[src/rtl/grey_rate_meter.sv]
// Gate-time rate meter for the seven grey-coded clock-scaling counters.
// One channel is measured at a time: start sample, wait GATE cycles, end sample, report the delta.
module grey_rate_meter #(
  parameter int GATE        = 4,
  parameter int SYNC_STAGES = 2
) (
  input  logic        clk,
  input  logic        rst,
  input  logic [41:0] ch_grey,
  input  logic [6:0]  ch_en,
  input  logic        start,
  input  logic        cont,
  input  logic        abort,
  output logic        res_valid,
  input  logic        res_ready,
  output logic [2:0]  res_ch,
  output logic [5:0]  res_delta,
  output logic        busy
);

  typedef enum logic [2:0] {
    S_IDLE, S_ARM, S_GATE, S_CAPTURE, S_PRESENT
  } state_t;

  state_t      r_state;
  state_t      w_nextState;
  logic [41:0] r_sync [SYNC_STAGES];
  logic [6:0]  r_enQ;
  logic [2:0]  r_curCh;
  logic [5:0]  r_s0;
  logic [5:0]  r_gateCnt;
  logic [5:0]  w_selGrey;
  logic [5:0]  w_selBin;
  logic [3:0]  w_nextAbove;
  logic [3:0]  w_firstEnQ;
  logic [3:0]  w_firstEn;

  // Returns {found, index} of the lowest set bit of mask strictly above cur (cur=-1 means any bit).
  function automatic logic [3:0] lowestAbove(input logic [6:0] mask, input int cur);
    logic [3:0] res;
    res = '0;
    for (int i = 6; i >= 0; i--) begin
      if (mask[i] && (i > cur)) res = {1'b1, 3'(i)};
    end
    return res;
  endfunction

  always_ff @(posedge clk or posedge rst) begin
    if (rst) begin
      for (int k = 0; k < SYNC_STAGES; k++) r_sync[k] <= '0;
    end else begin
      r_sync[0] <= ch_grey;
      for (int k = 1; k < SYNC_STAGES; k++) r_sync[k] <= r_sync[k-1];
    end
  end

  always_comb begin
    w_selGrey = '0;
    for (int i = 0; i < 7; i++) begin
      if (r_curCh == 3'(i)) w_selGrey = r_sync[SYNC_STAGES-1][6*i +: 6];
    end
    for (int i = 0; i < 6; i++) w_selBin[i] = ^(w_selGrey >> i);
  end

  assign w_nextAbove = lowestAbove(r_enQ, int'(r_curCh));
  assign w_firstEnQ  = lowestAbove(r_enQ, -1);
  assign w_firstEn   = lowestAbove(ch_en, -1);

  always_ff @(posedge clk or posedge rst) begin
    if (rst) r_state <= S_IDLE;
    else     r_state <= w_nextState;
  end

  always_comb begin
    w_nextState = r_state;
    case (r_state)
      S_IDLE:    if (start && (ch_en != '0)) w_nextState = S_ARM;
      S_ARM:     w_nextState = (GATE > 1) ? S_GATE : S_CAPTURE;
      S_GATE:    if (r_gateCnt == 6'(GATE - 2)) w_nextState = S_CAPTURE;
      S_CAPTURE: w_nextState = S_PRESENT;
      S_PRESENT: begin
        if (res_ready) begin
          if (w_nextAbove[3] || cont) w_nextState = S_ARM;
          else                        w_nextState = S_IDLE;
        end
      end
      default:   w_nextState = S_IDLE;
    endcase
    if (abort) w_nextState = S_IDLE;
  end

  always_comb begin
    busy      = (r_state != S_IDLE);
    res_valid = (r_state == S_PRESENT);
  end

  // Datapath follows the FSM; abort freezes it so a discarded result never advances the channel.
  always_ff @(posedge clk or posedge rst) begin
    if (rst) begin
      r_enQ     <= '0;
      r_curCh   <= '0;
      r_s0      <= '0;
      r_gateCnt <= '0;
      res_ch    <= '0;
      res_delta <= '0;
    end else if (!abort) begin
      case (r_state)
        S_IDLE: begin
          if (start && (ch_en != '0)) begin
            r_enQ   <= ch_en;
            r_curCh <= w_firstEn[2:0];
          end
        end
        S_ARM: begin
          r_s0      <= w_selBin;
          r_gateCnt <= '0;
        end
        S_GATE:    r_gateCnt <= r_gateCnt + 6'd1;
        S_CAPTURE: begin
          res_delta <= w_selBin - r_s0;
          res_ch    <= r_curCh;
        end
        S_PRESENT: begin
          if (res_ready) begin
            if (w_nextAbove[3]) r_curCh <= w_nextAbove[2:0];
            else if (cont)      r_curCh <= w_firstEnQ[2:0];
          end
        end
        default: ;
      endcase
    end
  end

endmodule

[config.mk]
export PLATFORM = ihp-sg13g2
export DESIGN_NAME = grey_rate_meter
export DESIGN_NICKNAME = d
export VERILOG_FILES = /design/src/rtl/grey_rate_meter.sv
export SDC_FILE = /design/constraint.sdc
export NUM_CORES = 1
export LEC_CHECK = 0
export ABC_AREA = 1
export CORE_ASPECT_RATIO = 1.2
export CORE_MARGIN = 24
export CORE_UTILIZATION = 55
export CTS_CLUSTER_DIAMETER = 40
export DETAILED_ROUTE_END_ITERATION = 10
export DONT_BUFFER_PORTS = 1
export PLACE_DENSITY = 0.75
export SLEW_MARGIN = 25
export SYNTH_ARGS = -nofsm -noshare
export SYNTH_HDL_FRONTEND = slang
export SYNTH_SLANG_ARGS = --single-unit
export TNS_END_PERCENT = 5
[constraint.sdc]
create_clock -name clk -period 3.9 [get_ports clk]
set_clock_uncertainty 0.2 [all_clocks]
set_input_delay 0.975 -clock clk [delete_from_list [all_inputs] [get_ports clk]]
set_output_delay 0.975 -clock clk [all_outputs]
set_load 0.01 [all_outputs]
After elaboration in Yosys (flattened, before gate mapping)
Cells that the tools add are included.
- $add $sub $neg: 2
- magnitude comparators: 6
- equality and inequality tests: 17
- multiplexer cells: 39
- bitwise gates (word level): 1
- reduce and logical (&&, ||, !) cells: 26
- operators by type and width (operator ; count):
    2-to-1 mux 3 bit ; 22
    2-to-1 mux 6 bit ; 7
    XOR reduction 6 bit ; 6
    2-to-1 mux 4 bit ; 6
    case mux 3 bit (5 select lines) ; 1
    equality test 3 x 2 -> 1 bit, second input constant ; 4
    equality test 3 bit, second input constant ; 4
    case mux 6 bit (2 select lines) ; 1
    > comparator 3 bit, first input constant ; 3
    logical AND 1 bit ; 7
    nonzero test 7 bit ; 1
    adder 6 x 1 -> 6 bit, second input constant ; 1
    equality test 3 x 1 -> 1 bit, second input constant ; 2
    equality test 6 x 2 -> 1 bit, second input constant ; 1
    > comparator 2 x 3 -> 1 bit, first input constant ; 2
    zero test 3 bit ; 2
    inequality test 3 x 2 -> 1 bit, second input constant ; 2
    inequality test 3 bit, second input constant ; 2
    case mux 3 bit (2 select lines) ; 1
    AND reduction 2 bit ; 3
    AND reduction 3 bit ; 2
    subtractor 6 bit ; 1
    AND reduction 5 bit ; 1
    nonzero test 2 bit ; 2
    other kinds (7) ; 7
- register bits: 118
- input port bits: 55
- output and inout bits: 11
- word-level logic and storage cells: 100

Depth between registers and ports, before layout
Gate-level depths: netlist (run 1).
- depth after elaboration: 13
- gate-level depth with buffers: 28
- gate-level depth less buffers: 28

Worst setup path after synthesis (run 1)
OpenSTA, ideal clock, no wires.
- path kind: register -> register
- from: reg r_curCh[1]
- to: reg res_delta[5]
- library setup time: 0.118 ns
- arrival: 1.825 ns
- data required time: 3.582 ns
- path slack: 1.757 ns
- stages on the path, launching flop included: 26
- path buffers: 0
- clock period less this slack: 2.143 ns
- path through: dfrbpq_1 inv_1 nor3_2 nand2_2 nor2b_1 nand2_2 nand2_2 nand3_1 nand2_2 nand2b_2 nand2_1 nand2_2 nand2_2 nand2_2 nand3_1 nand2_1 nand2_2 nand2_2 nand2_2 nand2_2 nand2_2 nand2_2 nand2_2 nand2_1 nand3_1 nand2_1
- word-level cells in the longest chain between the ends: 10
- ends and longest elaborated chain (element ; RTL line ; RTL):
    start, declared ; 29 ; logic [2:0] r_curCh;
    start signal, assigned ; 111 ; r_curCh <= w_firstEn[2:0];
    start signal, assigned ; 125 ; if (w_nextAbove[3]) r_curCh <= w_nextAbove[2:0];
    start signal, assigned ; 126 ; else if (cont) r_curCh <= w_firstEnQ[2:0];
    zero test 3 bit ; 60 ; if (r_curCh == 3'(i)) w_selGrey = r_sync[SYNC_STAGES-1][6*i +: 6];
    2-to-1 mux 6 bit (6 in series) ; 60 ;
    2-to-1 mux 6 bit * ; 60 ;
    XOR reduction 6 bit ; 62 ; for (int i = 0; i < 6; i++) w_selBin[i] = ^(w_selGrey >> i);
    subtractor 6 bit * ; 120 ; res_delta <= w_selBin - r_s0;
    end signal, assigned ; 120 ;
    end, declared ; 17 ; output logic [5:0] res_delta,
Mark *: on every way between the ends. The rest lies on a longest branch, timed or not.
A chain may end at the register's enable or synchronous reset.

Worst setup path after layout (run 1)
- from: reg r_curCh[0]
- to: reg res_delta[5]
Same word-level chain as after synthesis.

==> impl_summary.txt, run 1 <==
----------------------------------------------------
[Floorplan]
  Die width ... 161 µm
  Floorplan die area ... 0.0295 mm²
  Count of standard-cell rows ... 35
  I/O pin cnt ... 66
  Initial core utilization ... 0.565
  Y dimension of the die ... 183 µm
  Taps Inserted ... 0
  Core area ... 0.0149 mm²

[Setup path]
  Biggest fanout along the worst timing path ... 8
  Data arrival time of the critical path ... 2660 ps
  Crit path launch type ... flop
  Crit path largest cell delay ... 240 ps
  Type of the worst setup path ... reg -> reg
  CP Buf/Inv Count ... 2
  Crit path required time ... roughly 4000 ps
  Cell repeated most along the worst path ... sg13g2_nand2_2
  Cell class contributing the biggest share of worst-path delay ... simple AND/OR/NAND/NOR gates
  Category of the worst setup path capture point ... flop
  Crit path max-delay cell type ... sg13g2_dfrbpq_1

[Clock network]
  Post-CTS clock slew at the launch and capture registers of the worst setup and hold paths ... 40 ps
  Count of clock tree sinks ... 118
  TritonCTS buffer count ... 49
  Number of gates resized after CTS ... 0
  CTS tree ... built
  Clk Latency, worst-skew pair ... 430 ps
  CTS Hold Bufs ... 22
  Clock Path Buffers ... 3
  Clock tree root buffer cell ... sg13g2_buf_4
  H-tree depth ... 5
  Total setup buffers inserted after CTS ... 0

[Layout]
  Number of diodes ... 0
  Count of non-filler cells in the finished layout ... 527
  Final core utilization ... 0.661
  Growth of design area from synthesis to finish ... 17.1%
  Number of nets in the finished design ... 574
  Proportion of layout cells with a drive suffix above 1 ... 0.144

[Synth]
  Syn_nets ... 479
  Synthesis-stage register bit count ... 118
  Cell area after technology mapping ... 0.00839 mm²
  Share of synthesized area occupied by flip-flops and latches ... 0.689
  Number of standard cells after synthesis ... roughly 420
  Most used standard cells in the synthesized netlist ... 118 x sg13g2_dfrbpq_1, 60 x sg13g2_nand2_1, 48 x sg13g2_inv_1, 40 x sg13g2_nor2_1, 31 x sg13g2_nand3_1
  Dominant combinational cell family by area after synthesis ... simple AND/OR/NAND/NOR gates
  Compound-Gate Fraction of Synth Area ... 0.0685
  Area leader, netlist ... sg13g2_dfrbpq_1
  Flip-flop cell with the highest count after synthesis ... sg13g2_dfrbpq_1
  Mux share of post-synthesis cell area ... 0.00432
  Most frequent cell after synthesis ... sg13g2_dfrbpq_1
  Top cells by area in the synthesized netlist ... sg13g2_dfrbpq_1 69%, sg13g2_nand2_1 5.2%, sg13g2_nor2_1 3.5%
  Unique masters post-synth ... 27
  Top-area cell type share of the netlist area ... 0.689
  Simple-gate area share of the yosys netlist ... 0.187
  Xor and xnor fraction of the mapped netlist area ... 0.0138
  Synth warn ... 1
  Synth Area per Inst ... approximately 20 µm²

[Global routing]
  Via count of the first global-routing pass ... ~3,300
  Initial antenna violation count ... 0
  Largest net degree at the start of global routing ... 17
  Total track usage ... 0.0681
  Global-route wire length before repair ... 22.4 mm
  Remaining Overflow, GRT ... 0

[STA]
  Maximum frequency from static timing analysis ... 392 MHz
  Final worst hold slack ... -8.98 ps
  Fin crit period ... 2550 ps
  Period utilization ... 0.653
  Relative max-transition margin ... 0.773
  Final Hold Fails ... 7
  Pins over their fanout limit ... 1
  Unrepaired setup endpoints after global routing ... no
  TNS Setup ... 0 ps
  Count of pins over their slew limit ... 0
  Transition time at the pin with the least slew margin ... 568 ps
  Number of endpoints failing setup at the final stage ... 0

[Pwr]
  Switching Power ... 962 µW
  Combinational Power Share ... 0.214
  Switching Share ... 0.258
  Internal Power ... 2760 µW
  Power, Total ... about 3700 µW
  Leakage ... slightly below 0.4 µW
  Relative contribution of the clock network to total power ... 0.267
  Total power per unit cell area ... 379 mW/mm²
  Share of total power in sequential cells ... 0.519
  Worst IR drop on VDD ... 5070 µV

[Drt]
  WL per Instance ... 26.9 µm
  Number of search-and-repair iterations in the first detailed-routing pass ... 4
  Final wirelength ... 14.2 mm
  DRC violation count after routing ... 0
  Antenna violation net count after detailed routing ... 0
  DR vias/cell ... 6.18
  Vias post-DR ... 3,258
  Initial detailed-routing violation count ... 157

[Place]
  DPL Wire Length ... a little under 10 mm
  Placer Congestion ... roughly 0.50
  Input/output buffers ... 0
  Count of placed standard cells including taps ... around 440

[Status]
  Violated checks ... negative hold slack, max-fanout violations
  Outcome ... finished with violations

[Min path]
  Worst min-delay path category ... reg -> reg

[Job]
  Number of violations of the max-capacitance limit ... 0

----------------------------------------------------
power by group through the flow:
stage,Combinational (µW),Sequential [µW],Clock (µW)
3_3_place_gp,753,1950,0
3_5_place_dp,776,1950,0
6_report,797,1930,994
2_1_floorplan,653,1920,0
5_1_grt,904,1950,1070
4_1_cts,796,1940,984
layout make-up:
cell class	count	area, µm²
Multi-Input combinational cell	253	2300
Inverter	49	269
Clock inverter	10	54.4
Fill cell	655	5030
Timing Repair Buffer	48	568
Clock buffer	49	856
Sequential cell	118	5780
final timing paths:
| path | startpoint | end | cells after the start | slack (ps) |
|---|---|---|---|---|
| setup / recovery | r_curCh[0]$_DFFE_PP0P_ | res_delta[5]$_DFFE_PP0P_ | 26 | 1350 |
| hold / removal | r_sync[64]$_DFF_PP0_ | r_sync[22]$_DFF_PP0_ | 0 | -9 |
| setup reg to reg | r_curCh[0]$_DFFE_PP0P_ | res_delta[5]$_DFFE_PP0P_ | 26 | 1350 |
| hold reg to reg | r_sync[64]$_DFF_PP0_ | r_sync[22]$_DFF_PP0_ | 0 | -9 |
| max in group asynchronous | rst | res_ch[2]$_DFFE_PP0P_ | 5 | 2000 |
| min in group asynchronous | rst | r_sync[81]$_DFF_PP0_ | 1 | 560 |
per-layer routing:
layer	vias to the layer above	wire, µm	global-route usage	share of wire
Metal5	-	0	0	0
Metal4	0	359	0.00276	0.025
Metal3	72	5690	0.0944	0.40
Metal2	1510	8110	0.187	0.57
Metal1	1676	-	-	-
worst reg2reg max path, delay by kind of cell, from the launching register on:
family,cells,stage delay (ps)
AND/OR/NAND/NOR,24,1760
buffers and inverters,2,220
flip-flops,1,240
per-stage QoR:
| stage | area [µm²] | hold slack [ps] | setup WS (ps) |
|---|---|---|---|
| CTS | 9790 | 0.441 | 1370 |
| global placement | 8520 | -16.4 | 1480 |
| finish | 9820 | -8.98 | 1350 |
| floorplan | 8390 | -16.4 | 495 |
| detailed placement | 8520 | -15.8 | 1390 |
| global route | 9820 | 1.74 | 1070 |
registers in the layout, summed over array words and instances, names as in the netlist:
signal,count
r_curCh,3
r_enQ,7
r_gateCnt,6
r_s0,6
r_state,3
r_sync,84
res_ch,3
res_delta,6
placed cells by master, fill, tap and decap left out:
cell type,count
sg13g2_dfrbpq_1,118
sg13g2_nand2_1,60
sg13g2_inv_1,58
sg13g2_nor2_1,40
sg13g2_buf_4,33
sg13g2_nand3_1,31
sg13g2_a21oi_1,30
sg13g2_dlygate4sd3_1,24
sg13g2_o21ai_1,23
sg13g2_buf_1,23
sg13g2_nand2_2,19
sg13g2_buf_8,16
sg13g2_nor2b_1,9
sg13g2_xnor2_1,8
sg13g2_a22oi_1,5
sg13g2_nor3_1,5
sg13g2_nand4_1,4
sg13g2_nand3b_1,3
sg13g2_nor4_1,3
sg13g2_nor3_2,2
sg13g2_nor2_2,2
sg13g2_a21o_1,2
sg13g2_mux2_1,2
sg13g2_inv_2,1
sg13g2_a221oi_1,1
sg13g2_nand2b_2,1
sg13g2_and2_1,1
sg13g2_nor4_2,1
sg13g2_and4_1,1
sg13g2_buf_2,1
kinds of logic (layout without fill, tap and decap cells):
logic type,count (synthesis),count (layout)
simple gates,182,182
flops,118,118
mux,2,2
buf+inv,53,156
xor+xnor,8,8
compound gates,61,61
Note: power is estimated with default switching activity, not from simulation.
==> run 2, diff against run 1 <==
--- a/config.mk
+++ b/config.mk
@@ -8,11 +8,11 @@
 export ABC_AREA = 1
 export CORE_ASPECT_RATIO = 1.2
 export CORE_MARGIN = 24
-export CORE_UTILIZATION = 55
+export CORE_UTILIZATION = 54
 export CTS_CLUSTER_DIAMETER = 40
 export DETAILED_ROUTE_END_ITERATION = 10
 export DONT_BUFFER_PORTS = 1
-export PLACE_DENSITY = 0.75
+export PLACE_DENSITY = 0.77
 export SLEW_MARGIN = 25
 export SYNTH_ARGS = -nofsm -noshare
 export SYNTH_HDL_FRONTEND = slang
==> constraint.sdc (replaced) <==
create_clock -name clk -period 2.1 [get_ports clk]
set_clock_uncertainty 0.2 [all_clocks]
set_input_delay 0.525 -clock clk [delete_from_list [all_inputs] [get_ports clk]]
set_output_delay 0.525 -clock clk [all_outputs]
set_load 0.01 [all_outputs]
==> impl_summary.txt, run 2 (synthesis gave the netlist of run 1 again) <==
----------------------------------------------------
[Status]
  Outcome ... finished with violations
  Violated checks ... negative hold slack, max-fanout violations, negative setup slack

[STA]
  Period utilization ... 1.13 (+0.476)
  Final Hold Fails ... 1 (-6)
  Fin crit period ... 2370 ps (-176 ps)
  Pins over their fanout limit ... 1 (unchanged)
  Setup WS post-layout ... -272 ps (-1620 ps)
  Relative max-transition margin ... 0.863 (+0.0899)
  Transition time at the pin with the least slew margin ... 343 ps (-226 ps)
  Unrepaired setup endpoints after global routing ... yes
  Count of pins over their slew limit ... 0 (unchanged)
  Number of endpoints failing setup at the final stage ... 6 (+6)
  Final worst hold slack ... -2.61 ps (+6.38 ps)
  Maximum frequency from static timing analysis ... 422 MHz (+7.4%)

[Setup path]
  Cell repeated most along the worst path ... sg13g2_buf_1
  Crit path required time ... 2200 ps (-1810 ps)
  Type of the worst setup path ... reg -> reg
  Data arrival time of the critical path ... 2470 ps (-190 ps)
  Crit path largest cell delay ... 220 ps (-20 ps)
  Crit path launch type ... flop
  Category of the worst setup path capture point ... flop
  Biggest fanout along the worst timing path ... 7 (-1)
  Crit path max-delay cell type ... sg13g2_dfrbpq_2

[Global routing]
  Initial antenna violation count ... 0 (unchanged)
  Remaining Overflow, GRT ... 0 (unchanged)
  Global-route wire length before repair ... 28.1 mm (+25%)
  Total track usage ... 0.0862 (+0.0181)
  Via count of the first global-routing pass ... 3,829 (+16%)
  Largest net degree at the start of global routing ... 17 (unchanged)

[Layout]
  Final core utilization ... 0.747 (+0.0857)
  Largest regs ... r_sync x84, r_enQ x7
  Number of diodes ... 0 (unchanged)
  Most common cell after layout, fill and taps aside ... sg13g2_dfrbpq_1
  Growth of design area from synthesis to finish ... 33.9%
  Flip-flop count of the largest register, all copies and words added ... 84 (unchanged)
  Proportion of layout cells with a drive suffix above 1 ... 0.164 (+0.0201)
  Largest register by flop count ... r_sync
  Most used cells in the layout excluding fill and tap cells ... 115 x sg13g2_dfrbpq_1, 86 x sg13g2_buf_1, 68 x sg13g2_dlygate4sd3_1
  Number of nets in the finished design ... 692 (+21%)

[Drt]
  Vias post-DR ... 3,955 (+21%)
  Sum of Metal3 wire segment lengths after detailed routing ... 6.60 mm (+16%)
  Metal4 WL ... 1.45 mm (+300%)
  Number of search-and-repair iterations in the first detailed-routing pass ... 4 (unchanged)
  DRC violation count after routing ... 0 (unchanged)
  DR vias/cell ... 6.13 (-0.81%)
  Initial detailed-routing violation count ... 319 (+100%)
  WL per Instance ... 28.9 µm (+7.5%)
  Final wirelength ... 18.6 mm (+32%)
  Antenna violation net count after detailed routing ... 0 (unchanged)
  Routed length on Metal2 ... 10.6 mm (+30%)
  Highest metal layer used by the detailed router ... Metal5

[Place]
  DPL Wire Length ... 10.1 mm (+4.6%)
  Placer Congestion ... 0.518 (+3.3%)
  DP Worst Slack ... -144 ps (-1540 ps)
  Input/output buffers ... 0 (unchanged)

[Floorplan]
  Initial core utilization ... 0.558 (-0.00715)
  Core area ... 0.0151 mm² (+1.3%)
  Taps Inserted ... 0 (unchanged)
  I/O pin cnt ... 66 (unchanged)
  Y dimension of the die ... 185 µm (+0.68%)
  Count of standard-cell rows ... 35 (unchanged)
  Die width ... 162 µm (+0.65%)
  Floorplan die area ... 0.0299 mm² (+1.3%)

[Clock network]
  CTS tree ... built
  Clock Path Buffers ... 3 (unchanged)
  TritonCTS buffer count ... 49 (unchanged)
  Clk Latency, worst-skew pair ... 430 ps (about the same)
  Count of clock tree sinks ... 118 (unchanged)
  Clock tree root buffer cell ... sg13g2_buf_4
  H-tree depth ... 5 (unchanged)
  Post-CTS clock slew at the launch and capture registers of the worst setup and hold paths ... 40 ps (about the same)

[Pwr]
  Total power per unit cell area ... 683 mW/mm² (+80%)
  Leakage ... 0.348 µW (-11%)
  Worst IR drop on VDD ... 11,300 µV (+120%)

[Job]
  Number of violations of the max-capacitance limit ... 0 (unchanged)

[Min path]
  Worst min-delay path category ... reg -> reg

----------------------------------------------------
## run 2: cell count changes in the layout (fill, tap and decap cells not counted), sizes merged
| cell | change |
|---|---|
| dlygate4sd3 | +44 |
| buf | +74 |
## run 2: worst max-delay path, delay by kind of cell (launching register included)
family                 cells  cell delay (ps)
buffers and inverters     13              970
flip-flops                 1              220
AND/OR/NAND/NOR           14              860
## run 2: timing repair
| item | CTS | global route |
|---|---|---|
| setup buffers | 24 | 10 |
| hold buffers | 68 | 0 |
| resized for setup | 11 | 20 |
| cloned | 0 | 0 |
| hold endpoints to repair | 68 | 0 |
| pin swaps | 12 | 20 |
| endpoints found under the setup margin | 3 | 7 |
## run 2: power by group
group | total, µW | switching, µW | internal, µW
Clock | 1890 | 749 | 1140
Combinational | 2190 | 1180 | 1010
Sequential | 3590 | 182 | 3410
## run 2: layout make-up
type / count / area, µm²
fill: 545 / 3810
sequential: 118 / 5790
clock inverter: 10 / 54.4
timing repair buffer: 166 / 1930
multi-input combinational: 253 / 2340
clock buffer: 49 / 856
inverter: 49 / 278
## run 2: worst paths after layout
kind / start / end / slack, ps / depth (start not counted)
min reg2reg: r_sync[57]$_DFF_PP0_ / r_sync[15]$_DFF_PP0_ / -3 / 0
min: r_sync[57]$_DFF_PP0_ / r_sync[15]$_DFF_PP0_ / -3 / 0
max reg2reg: r_curCh[1]$_DFFE_PP0P_ / res_delta[5]$_DFFE_PP0P_ / -270 / 27
max in group asynchronous: rst / r_s0[0]$_DFFE_PP0P_ / 1030 / 3
max: r_curCh[1]$_DFFE_PP0P_ / res_delta[5]$_DFFE_PP0P_ / -270 / 27
min in group asynchronous: rst / r_sync[58]$_DFF_PP0_ / 80 / 1
## run 2: per-layer routing
metal / vias to the layer above / GRT usage
Metal2: 1842 / 0.244
Metal1: 1922 / -
Metal3: 187 / 0.108
Metal4: 4 / 0.0111
Metal5: - / 0
## run 2: through the flow
stage               std cells  TNS [ps]  power [µW]  hold slack [ps]  cell area, µm²
CTS                       636     -84.4        7360            0.227           11100
global route              645     -2170        8070             4.17           11200
finish                    645     -1180        7680            -2.61           11200
floorplan                 424     -42.9        4770            -16.4            8390
detailed placement        485      -279        5310            -15.8            8830
global placement          485     -81.8        5240            -15.5            8830
==> run 3, diff against run 2 <==
--- a/config.mk
+++ b/config.mk
@@ -13,6 +13,8 @@
 export DETAILED_ROUTE_END_ITERATION = 10
 export DONT_BUFFER_PORTS = 1
 export PLACE_DENSITY = 0.77
+export REMOVE_ABC_BUFFERS = 1
+export SETUP_SLACK_MARGIN = 0.1
 export SLEW_MARGIN = 25
 export SYNTH_ARGS = -nofsm -noshare
 export SYNTH_HDL_FRONTEND = slang
==> impl_summary.txt, run 3 (synthesis gave the netlist of run 1 again) <==
----------------------------------------------------
[Status]
  Outcome ... finished with violations
  Violated checks ... negative hold slack, max-fanout violations, negative setup slack

[Setup path]
  Crit path launch type ... flop
  Crit path cell chain ... buf_8 -> nor3_2 -> nand2_2 -> buf_1 -> nand3_1 -> nor2_2 -> nand2_2 -> nand3_1 -> nand3_1 -> nand3_1 -> nand2_2 -> xnor2_1 -> nand2_1 -> nand2_2 -> nand2_2 -> nand2_2 -> nand2_2 -> nand2_2 -> nand2_2 -> nand3_1 -> nand3_1 -> nand2_1
  CP Buf/Inv Count ... 2 (-11)
  FF-to-FF setup slack ... -230 ps (+40 ps)
  Data arrival time of the critical path ... 2430 ps (-40 ps)
  Cell repeated most along the worst path ... sg13g2_nand2_2
  Crit path required time ... 2200 ps (about the same)
  Launching point of the worst reg2reg path ... r_curCh[0]$_DFFE_PP0P_
  Biggest fanout along the worst timing path ... 5 (-2)
  Type of the worst setup path ... reg -> reg
  Cell class contributing the biggest share of worst-path delay ... simple AND/OR/NAND/NOR gates
  Category of the worst setup path capture point ... flop
  Crit path max-delay cell type ... sg13g2_dfrbpq_2
  Logic depth of the worst register-to-register path ... 22 (-19%)
  FF-to-FF End ... res_delta[5]$_DFFE_PP0P_
  Crit path largest cell delay ... 210 ps (about the same)

[Pwr]
  Leakage ... 0.352 µW (+0.97%)
  Worst IR drop on VDD ... 11,100 µV (-1.8%)
  Total power per unit cell area ... 673 mW/mm² (-1.5%)

[Global routing]
  Grt Metal4 use ... 0.00793 (-0.00320)
  Largest net degree at the start of global routing ... 17 (unchanged)
  Global-route wire length before repair ... 26.7 mm (-5.1%)
  Metal3 GRT Util ... 0.102 (-0.00550)
  Layer with the highest usage after global routing ... Metal2
  Initial antenna violation count ... 0 (unchanged)
  Total track usage ... 0.0813 (-0.00492)
  Remaining Overflow, GRT ... 0 (unchanged)
  Via count of the first global-routing pass ... 3,770 (-1.5%)
  Metal2 global-route usage ... 0.232 (-0.0122)

[Min path]
  Worst min-delay path category ... reg -> reg
  Hold path cells ... 0 (unchanged)
  Hold path startpoint ... r_sync[62]$_DFF_PP0_
  Endpoint with the worst hold slack ... r_sync[20]$_DFF_PP0_

[Layout]
  Growth of design area from synthesis to finish ... 32.2%
  Proportion of layout cells with a drive suffix above 1 ... 0.161 (-0.00320)
  Count of non-filler cells in the finished layout ... 633 (-1.9%)
  Largest regs ... r_sync x84, r_enQ x7
  Flip-flop count of the largest register, all copies and words added ... 84 (unchanged)
  Number of nets in the finished design ... 680 (-1.7%)
  Most used cells in the layout excluding fill and tap cells ... 115 x sg13g2_dfrbpq_1, 80 x sg13g2_buf_1, 64 x sg13g2_dlygate4sd3_1
  Most common cell after layout, fill and taps aside ... sg13g2_dfrbpq_1
  Largest register by flop count ... r_sync
  Summed area of non-filler cells in the final layout ... 0.0111 mm² (-1.3%)
  Number of diodes ... 0 (unchanged)

[Drt]
  Initial detailed-routing violation count ... 287 (-10%)
  DRC violation count after routing ... 0 (unchanged)
  WL per Instance ... 27.6 µm (-4.6%)
  DR vias/cell ... 5.92 (-3.5%)
  Antenna violation net count after detailed routing ... 0 (unchanged)
  Vias post-DR ... 3,746 (-5.3%)
  Final wirelength ... 17.4 mm (-6.4%)
  Number of search-and-repair iterations in the first detailed-routing pass ... 4 (unchanged)

[Place]
  Input/output buffers ... 0 (unchanged)
  Placed standard-cell area ... 0.00888 mm² (+0.58%)
  Placer Congestion ... 0.488 (-5.7%)
  DPL Wire Length ... 10.2 mm (+0.42%)
  Count of placed standard cells including taps ... 491 (+1.2%)

[Clock network]
  H-tree depth ... 5 (unchanged)
  Clk Latency, worst-skew pair ... 430 ps (about the same)
  Post-CTS clock slew at the launch and capture registers of the worst setup and hold paths ... 40 ps (about the same)
  Count of clock tree sinks ... 118 (unchanged)
  Clock tree root buffer cell ... sg13g2_buf_4
  CTS tree ... built
  TritonCTS buffer count ... 49 (unchanged)
  Clock Path Buffers ... 3 (unchanged)

[STA]
  TNS Setup ... -998 ps (+185 ps)
  Setup WS post-layout ... -228 ps (+44.2 ps)
  Relative max-transition margin ... 0.858 (-0.00576)
  Transition time at the pin with the least slew margin ... 357 ps (+14.5 ps)
  Unrepaired setup endpoints after global routing ... yes
  Number of endpoints failing setup at the final stage ... 6 (unchanged)
  Final worst hold slack ... -6.36 ps (-3.75 ps)
  Maximum frequency from static timing analysis ... 430 MHz (+1.9%)
  Fin crit period ... 2330 ps (-44.2 ps)
  Pins over their fanout limit ... 1 (unchanged)
  Period utilization ... 1.11 (-0.0210)
  Final Hold Fails ... 8 (+7)
  Count of pins over their slew limit ... 0 (unchanged)

[Floorplan]
  Die width ... 162 µm (unchanged)
  Y dimension of the die ... 185 µm (unchanged)
  Taps Inserted ... 0 (unchanged)
  Count of standard-cell rows ... 35 (unchanged)
  Core area ... 0.0151 mm² (unchanged)
  Initial core utilization ... 0.558 (unchanged)
  I/O pin cnt ... 66 (unchanged)
  Floorplan die area ... 0.0299 mm² (unchanged)

[Job]
  Number of violations of the max-capacitance limit ... 0 (unchanged)

----------------------------------------------------
==> run 3: cell types whose count changed in the layout (fill, tap and decap cells not counted), sizes merged <==
cell         previous run  this run
buf                   147       139
dlygate4sd3            68        64
==> run 3: what timing repair did <==
| action | 4_1_cts | 5_1_grt |
|---|---|---|
| setup buffers | 12 | 7 |
| setup endpoints to repair | 6 | 10 |
| cloned | 0 | 0 |
| resized for setup | 9 | 13 |
| pin swaps | 10 | 17 |
| hold endpoints to repair | 64 | 0 |
| hold buffers | 64 | 0 |
==> run 3: how the worst max path moves through the flow <==
stage	cells past startpoint	slack, ps	startpoint	end
6_report	22	-230	r_curCh[0]$_DFFE_PP0P_	res_delta[5]$_DFFE_PP0P_
5_1_grt	22	-380	r_curCh[0]$_DFFE_PP0P_	res_delta[5]$_DFFE_PP0P_
4_1_cts	21	-90	r_curCh[2]$_DFFE_PP0P_	res_delta[5]$_DFFE_PP0P_
3_5_place_dp	22	-130	r_curCh[2]$_DFFE_PP0P_	res_delta[5]$_DFFE_PP0P_
3_3_place_gp	22	-70	r_curCh[2]$_DFFE_PP0P_	res_delta[5]$_DFFE_PP0P_
2_1_floorplan	1	-850	rst	r_curCh[0]$_DFFE_PP0P_
==> run 3: power by group <==
group	switching (µW)	internal, µW	total [µW]
Clock	698	1140	1840
Sequential	173	3410	3590
Combinational	1120	915	2040
==> run 3: per-stage QoR <==
| stage | hold slack [ps] | worst slack (ps) | util | total power (µW) |
|---|---|---|---|---|
| 6_report | -6.36 | -228 | 0.737 | 7460 |
| 5_1_grt | 0.318 | -381 | 0.737 | 7850 |
| 4_1_cts | 0.797 | -88.5 | 0.729 | 7310 |
| 3_5_place_dp | -15.5 | -135 | 0.590 | 5330 |
| 3_3_place_gp | -14.9 | -70.9 | 0.590 | 5270 |
| 2_1_floorplan | -16.4 | -855 | - | 4760 |
==> run 3: worst reg2reg max path, stage by stage, from the launching register on <==
cell	delay, ps
sg13g2_dfrbpq_2	210
sg13g2_buf_8	90
sg13g2_nor3_2	200
sg13g2_nand2_2	100
sg13g2_buf_1	80
sg13g2_nand3_1	50
sg13g2_nor2_2	60
sg13g2_nand2_2	50
sg13g2_nand3_1	160
sg13g2_nand3_1	130
sg13g2_nand3_1	160
sg13g2_nand2_2	90
sg13g2_xnor2_1	110
sg13g2_nand2_1	80
sg13g2_nand2_2	40
sg13g2_nand2_2	50
sg13g2_nand2_2	40
sg13g2_nand2_2	40
sg13g2_nand2_2	40
sg13g2_nand2_2	60
sg13g2_nand3_1	50
sg13g2_nand3_1	90
sg13g2_nand2_1	40
==> run 3: cell type report <==
class | instances | area (µm²)
Multi-Input combinational cell | 253 | 2350
Fill cell | 561 | 3960
Sequential cell | 118 | 5790
Clock inverter | 10 | 54.4
Inverter | 49 | 269
Timing Repair Buffer | 154 | 1770
Clock buffer | 49 | 856
==> run 3: per-layer routing <==
layer | wire length [µm] | share of wire | vias to the layer above
Metal1 | - | - | 1900
Metal2 | 9740 | 0.56 | 1640
Metal3 | 5980 | 0.34 | 200
Metal4 | 1660 | 0.095 | 6
Metal5 | 56 | 0.0032 | -
